==> src/rtl/vga_timing_gen.sv <==
// 640x480@60 VGA raster timing: pixel-rate tick, beam counters, sync/blank decode, frame strobe.
// Optional macro VGA_PIPE_ALIGN_EN delays hsync/vsync/video_on by one pixel to match registered colour pipelines.
module vga_timing_gen #(
   parameter int CLK_DIV   = 4,
   parameter int H_VISIBLE = 640,
   parameter int H_FP      = 16,
   parameter int H_SYNC    = 96,
   parameter int H_BP      = 48,
   parameter int V_VISIBLE = 480,
   parameter int V_FP      = 10,
   parameter int V_SYNC    = 2,
   parameter int V_BP      = 33
) (
   input  logic       clk,
   input  logic       reset,
   output logic       p_tick,
   output logic [9:0] h_cnt,
   output logic [9:0] v_cnt,
   output logic       video_on,
   output logic       hsync,
   output logic       vsync,
   output logic       frame
);

   localparam int H_TOTAL = H_VISIBLE + H_FP + H_SYNC + H_BP;
   localparam int V_TOTAL = V_VISIBLE + V_FP + V_SYNC + V_BP;
   localparam int DIV_W   = (CLK_DIV > 1) ? $clog2(CLK_DIV) : 1;

   localparam logic [DIV_W-1:0] DIV_MAX  = DIV_W'(CLK_DIV - 1);
   localparam logic [9:0]       H_MAX    = 10'(H_TOTAL - 1);
   localparam logic [9:0]       V_MAX    = 10'(V_TOTAL - 1);
   localparam logic [9:0]       H_VIS    = 10'(H_VISIBLE);
   localparam logic [9:0]       V_VIS    = 10'(V_VISIBLE);
   localparam logic [9:0]       HS_START = 10'(H_VISIBLE + H_FP);
   localparam logic [9:0]       HS_END   = 10'(H_VISIBLE + H_FP + H_SYNC - 1);
   localparam logic [9:0]       VS_START = 10'(V_VISIBLE + V_FP);
   localparam logic [9:0]       VS_END   = 10'(V_VISIBLE + V_FP + V_SYNC - 1);

   logic [DIV_W-1:0] div;
   logic [DIV_W-1:0] div_next;
   logic             hsync_d;
   logic             vsync_d;
   logic             video_d;

   always_comb begin
      div_next = (div == DIV_MAX) ? '0 : div + 1'b1;
   end

   // p_tick is registered from the next divider value so it stays low while reset is held,
   // even when CLK_DIV=1 would otherwise make it constantly high.
   always_ff @(posedge clk) begin
      if (reset) begin
         div    <= '0;
         p_tick <= 1'b0;
         h_cnt  <= '0;
         v_cnt  <= '0;
      end else begin
         div    <= div_next;
         p_tick <= (div_next == DIV_MAX);
         if (p_tick) begin
            if (h_cnt == H_MAX) begin
               h_cnt <= '0;
               v_cnt <= (v_cnt == V_MAX) ? '0 : v_cnt + 10'd1;
            end else begin
               h_cnt <= h_cnt + 10'd1;
            end
         end
      end
   end

   always_comb begin
      hsync_d = ~((h_cnt >= HS_START) && (h_cnt <= HS_END));
      vsync_d = ~((v_cnt >= VS_START) && (v_cnt <= VS_END));
      video_d = (h_cnt < H_VIS) && (v_cnt < V_VIS);
      frame   = p_tick && (h_cnt == 10'd0) && (v_cnt == V_VIS);
   end

`ifdef VGA_PIPE_ALIGN_EN
   always_ff @(posedge clk) begin
      if (reset) begin
         hsync    <= 1'b1;
         vsync    <= 1'b1;
         video_on <= 1'b0;
      end else if (p_tick) begin
         hsync    <= hsync_d;
         vsync    <= vsync_d;
         video_on <= video_d;
      end
   end
`else
   always_comb begin
      hsync    = hsync_d;
      vsync    = vsync_d;
      video_on = video_d;
   end
`endif

endmodule
==> config.mk <==
export PLATFORM = ihp-sg13g2
export DESIGN_NAME = vga_timing_gen
export DESIGN_NICKNAME = d
export VERILOG_FILES = /design/src/rtl/vga_timing_gen.sv
export SDC_FILE = /design/constraint.sdc
export NUM_CORES = 1
export LEC_CHECK = 0
export BUFFER_PORTS_ARGS = -buffer_cell sg13g2_buf_1
export CORE_ASPECT_RATIO = 1.25
export CORE_UTILIZATION = 45
export CTS_CLUSTER_DIAMETER = 40
export CTS_CLUSTER_SIZE = 8
export DETAILED_ROUTE_END_ITERATION = 10
export PLACE_DENSITY_LB_ADDON = 0.05
export RECOVER_POWER = 50
export SLEW_MARGIN = 10
export SYNTH_ARGS = -nofsm -noshare
export SYNTH_HDL_FRONTEND = slang
export SYNTH_SLANG_ARGS = --single-unit
==> constraint.sdc <==
create_clock -name clk -period 1.9 [get_ports clk]
set_input_delay 0 -clock clk [delete_from_list [all_inputs] [get_ports clk]]
set_output_delay 0 -clock clk [all_outputs]
set_load 0.005 [all_outputs]
==> impl_results.md <==
* GRT Overall Usage at 5.688%
* Most common cell after layout, fill and taps aside: buf_1
* Setup violators final at 0
* Critical path class: reg2reg
* Synthesis-stage register bit count at 23
* FF-to-FF Start: h_cnt[0]$_SDFFE_PP0P_
* Final setup TNS at 0 ps
* Worst slew pin tran at 338.9 ps
* Worst min path class: in2reg
* # rows at 21
* Worst skew pair latency at 190 ps
* Clk sinks at 23
* DR pass1 iterations at 4
* Die width at 99.78 um
* Worst Setup Start Kind: flop
* Critical path arrival at 1360 ps
* Worst R2R Setup Slack at 610 ps
* Final worst path period need at 1286 ps
* Count of final hold-check violations at 0
* Pin count of the biggest net entering global routing at 9
* Synth area leader: dfrbpq_1
* Maximum vdd drop at 2.279 mV
* Metal4 wire length at 74 um
* Synth warnings at 1
* Leading cell types in the layout, fill and taps excluded: buf_1 (35), dfrbpq_1 (23), tiehi (23)
* Worst setup margin at 614.3 ps
* Crit path max fanout at 7
* Worst hold path depth at 2
* RSZ-0062 raised after global routing: false
* Iter 0 DRT Violations at 63
* Setup bufs post-CTS at 0
* Slew Viols, Final at 0
* Pwr dens at 317.1 mW/mm^2
* DR vias at 1184
* Num CTS Buffers at 5
* Metal3 wire length at 1943 um
* First-pass GRT wire length at 7221 um
* Drt drc at 0
* Nets at 207
* Global placement routability congestion at 0.4967
* Clock skew at 7.594 ps
* Layout area overhead at 18.91%
* Clk pin slew, worst setup/hold paths at 50 ps
* Vias in the first global route at 1149
* Cell count after synthesis at 146
* Register area share after synthesis at 47.73%
* Via density at 5.804
* Cts repair resizes at 0
* Top Ports at 27
* Num tapcells at 0
* Max-fanout violation count at 0
* Fill count at 301
* Initial antenna violation count at 0
* R2r endpoint: v_cnt[6]$_SDFFE_PP0P_
* Hold Buf Count CTS at 0
* Core footprint at 0.005106 mm^2
* CP Data Required Time at 1980 ps
* Hold Path Sink: v_cnt[5]$_SDFFE_PP0P_
* Outcome: completed
* Dpl ws at 647.2 ps
* Hold Path Origin: reset
* Antenna cells at 0
* Syn Area/Cell at 16.17 um^2
* CTS root buf: buf_4
* Final Core Density at 54.98%
* Htree depth at 2
* Metal2 WL at 2505 um
* Top FF cell, synth: dfrbpq_1
* Share of layout cells above drive strength 1 at 3.431%
* Die H at 116.0 um
* # port buffers at 26
* Worst rel slew slack at 86.48%
* Wire per inst at 22.18 um
* Final critical-path share of the clock period at 67.67%
* Count of cell types in the netlist at 26
* Synth top area cells: dfrbpq_1 (48%), nor2_1 (5.5%), nand4_1 (5.1%), nand2_1 (4.3%), mux2_1 (3.8%)
* Die area at 0.01157 mm^2
* Cell Area, Synth at 0.002361 mm^2
* Synth top area share at 47.73%
* Gr ovfl total at 0
* Max Clock Freq at 0.7778 GHz
* Static Leakage at 150.3 nW
* Hold slack at 47.03 ps
* Critical Path Sink Type: flop
* Max Cap Viol at 0
* Routed wire length at 4524 um
* Worst reg-to-reg path cell count at 4
* CTS Buffer Depth at 2
* Antenna-violating nets left at 0
* Initial core utilization at 46.23%
* CTS tree: built
* DP HPWL at 3528 um
==> sequential cells by signal, indices dropped and copies added, names as in the netlist <==
register and cells:
h_cnt 10, v_cnt 10, div 2, p_tick 1
==> per-stage QoR <==
stage               total power [mW]  cells  cell area, um^2
detailed placement            0.6936    198             2729
finish                        0.8900    204             2807
floorplan                     0.6866    168             2520
global route                  0.9157    204             2807
global placement              0.6928    198             2729
CTS                           0.8972    204             2807
==> how the worst max path moves through the flow <==
| stage | startpoint | endpoint | slack (ps) | depth (start not counted) |
|---|---|---|---|---|
| after detailed placement | h_cnt[0]$_SDFFE_PP0P_ | v_cnt[6]$_SDFFE_PP0P_ | 650 | 4 |
| after global placement | h_cnt[0]$_SDFFE_PP0P_ | v_cnt[8]$_SDFFE_PP0P_ | 670 | 4 |
| after global routing | h_cnt[0]$_SDFFE_PP0P_ | v_cnt[7]$_SDFFE_PP0P_ | 550 | 4 |
| final | h_cnt[0]$_SDFFE_PP0P_ | v_cnt[6]$_SDFFE_PP0P_ | 610 | 4 |
| after CTS | h_cnt[0]$_SDFFE_PP0P_ | v_cnt[6]$_SDFFE_PP0P_ | 630 | 4 |
| after floorplan | h_cnt[0]$_SDFFE_PP0P_ | v_cnt[8]$_SDFFE_PP0P_ | 740 | 5 |
==> worst max-delay path: stages (launching register included) <==
cell and delay, ps:
dfrbpq_1 250, nand4_1 230, or4_1 320, nor3_1 190, mux2_1 200
==> area by class of cell <==
cell class / count / area (um^2) / area share, %
inverter: 6 / 32.66 / 1.164
clock inverter: 1 / 5.443 / 0.1939
multi-input combinational: 111 / 1149 / 40.92
tie: 23 / 166.9 / 5.947
timing repair buffer: 35 / 254.0 / 9.050
clock buffer: 5 / 72.58 / 2.586
sequential: 23 / 1127 / 40.14
==> cell families after synthesis <==
logic type / share of synthesized area [%]
xor gates and xnor gates: 6.149
buffers and inverters: 3.305
AOI/OAI and AO/OA: 3.534
and+or+nand+nor: 35.13
other: 0.3075
DFF: 47.73
muxes: 3.843
==> per-layer routing <==
metal	track usage (%)	part of all wire [%]
Metal4	0	1.6
Metal5	0	0
Metal2	14.91	55
Metal3	8.420	43
==> cell usage after synthesis (6+ instances only) <==
library cell	instances
xor2_1	6
nand3_1	10
nand4_1	11
inv_1	6
nor2_1	18
nor3_1	6
dfrbpq_1	23
nand2_1	14
==> where the power goes <==
part,switching (mW),internal (mW),total [mW]
Sequential,0.00403,0.660,0.664
Combinational,0.0154,0.00619,0.0217
Clock,0.105,0.0986,0.204
No activity file was read; power rests on OpenSTA's default activity.
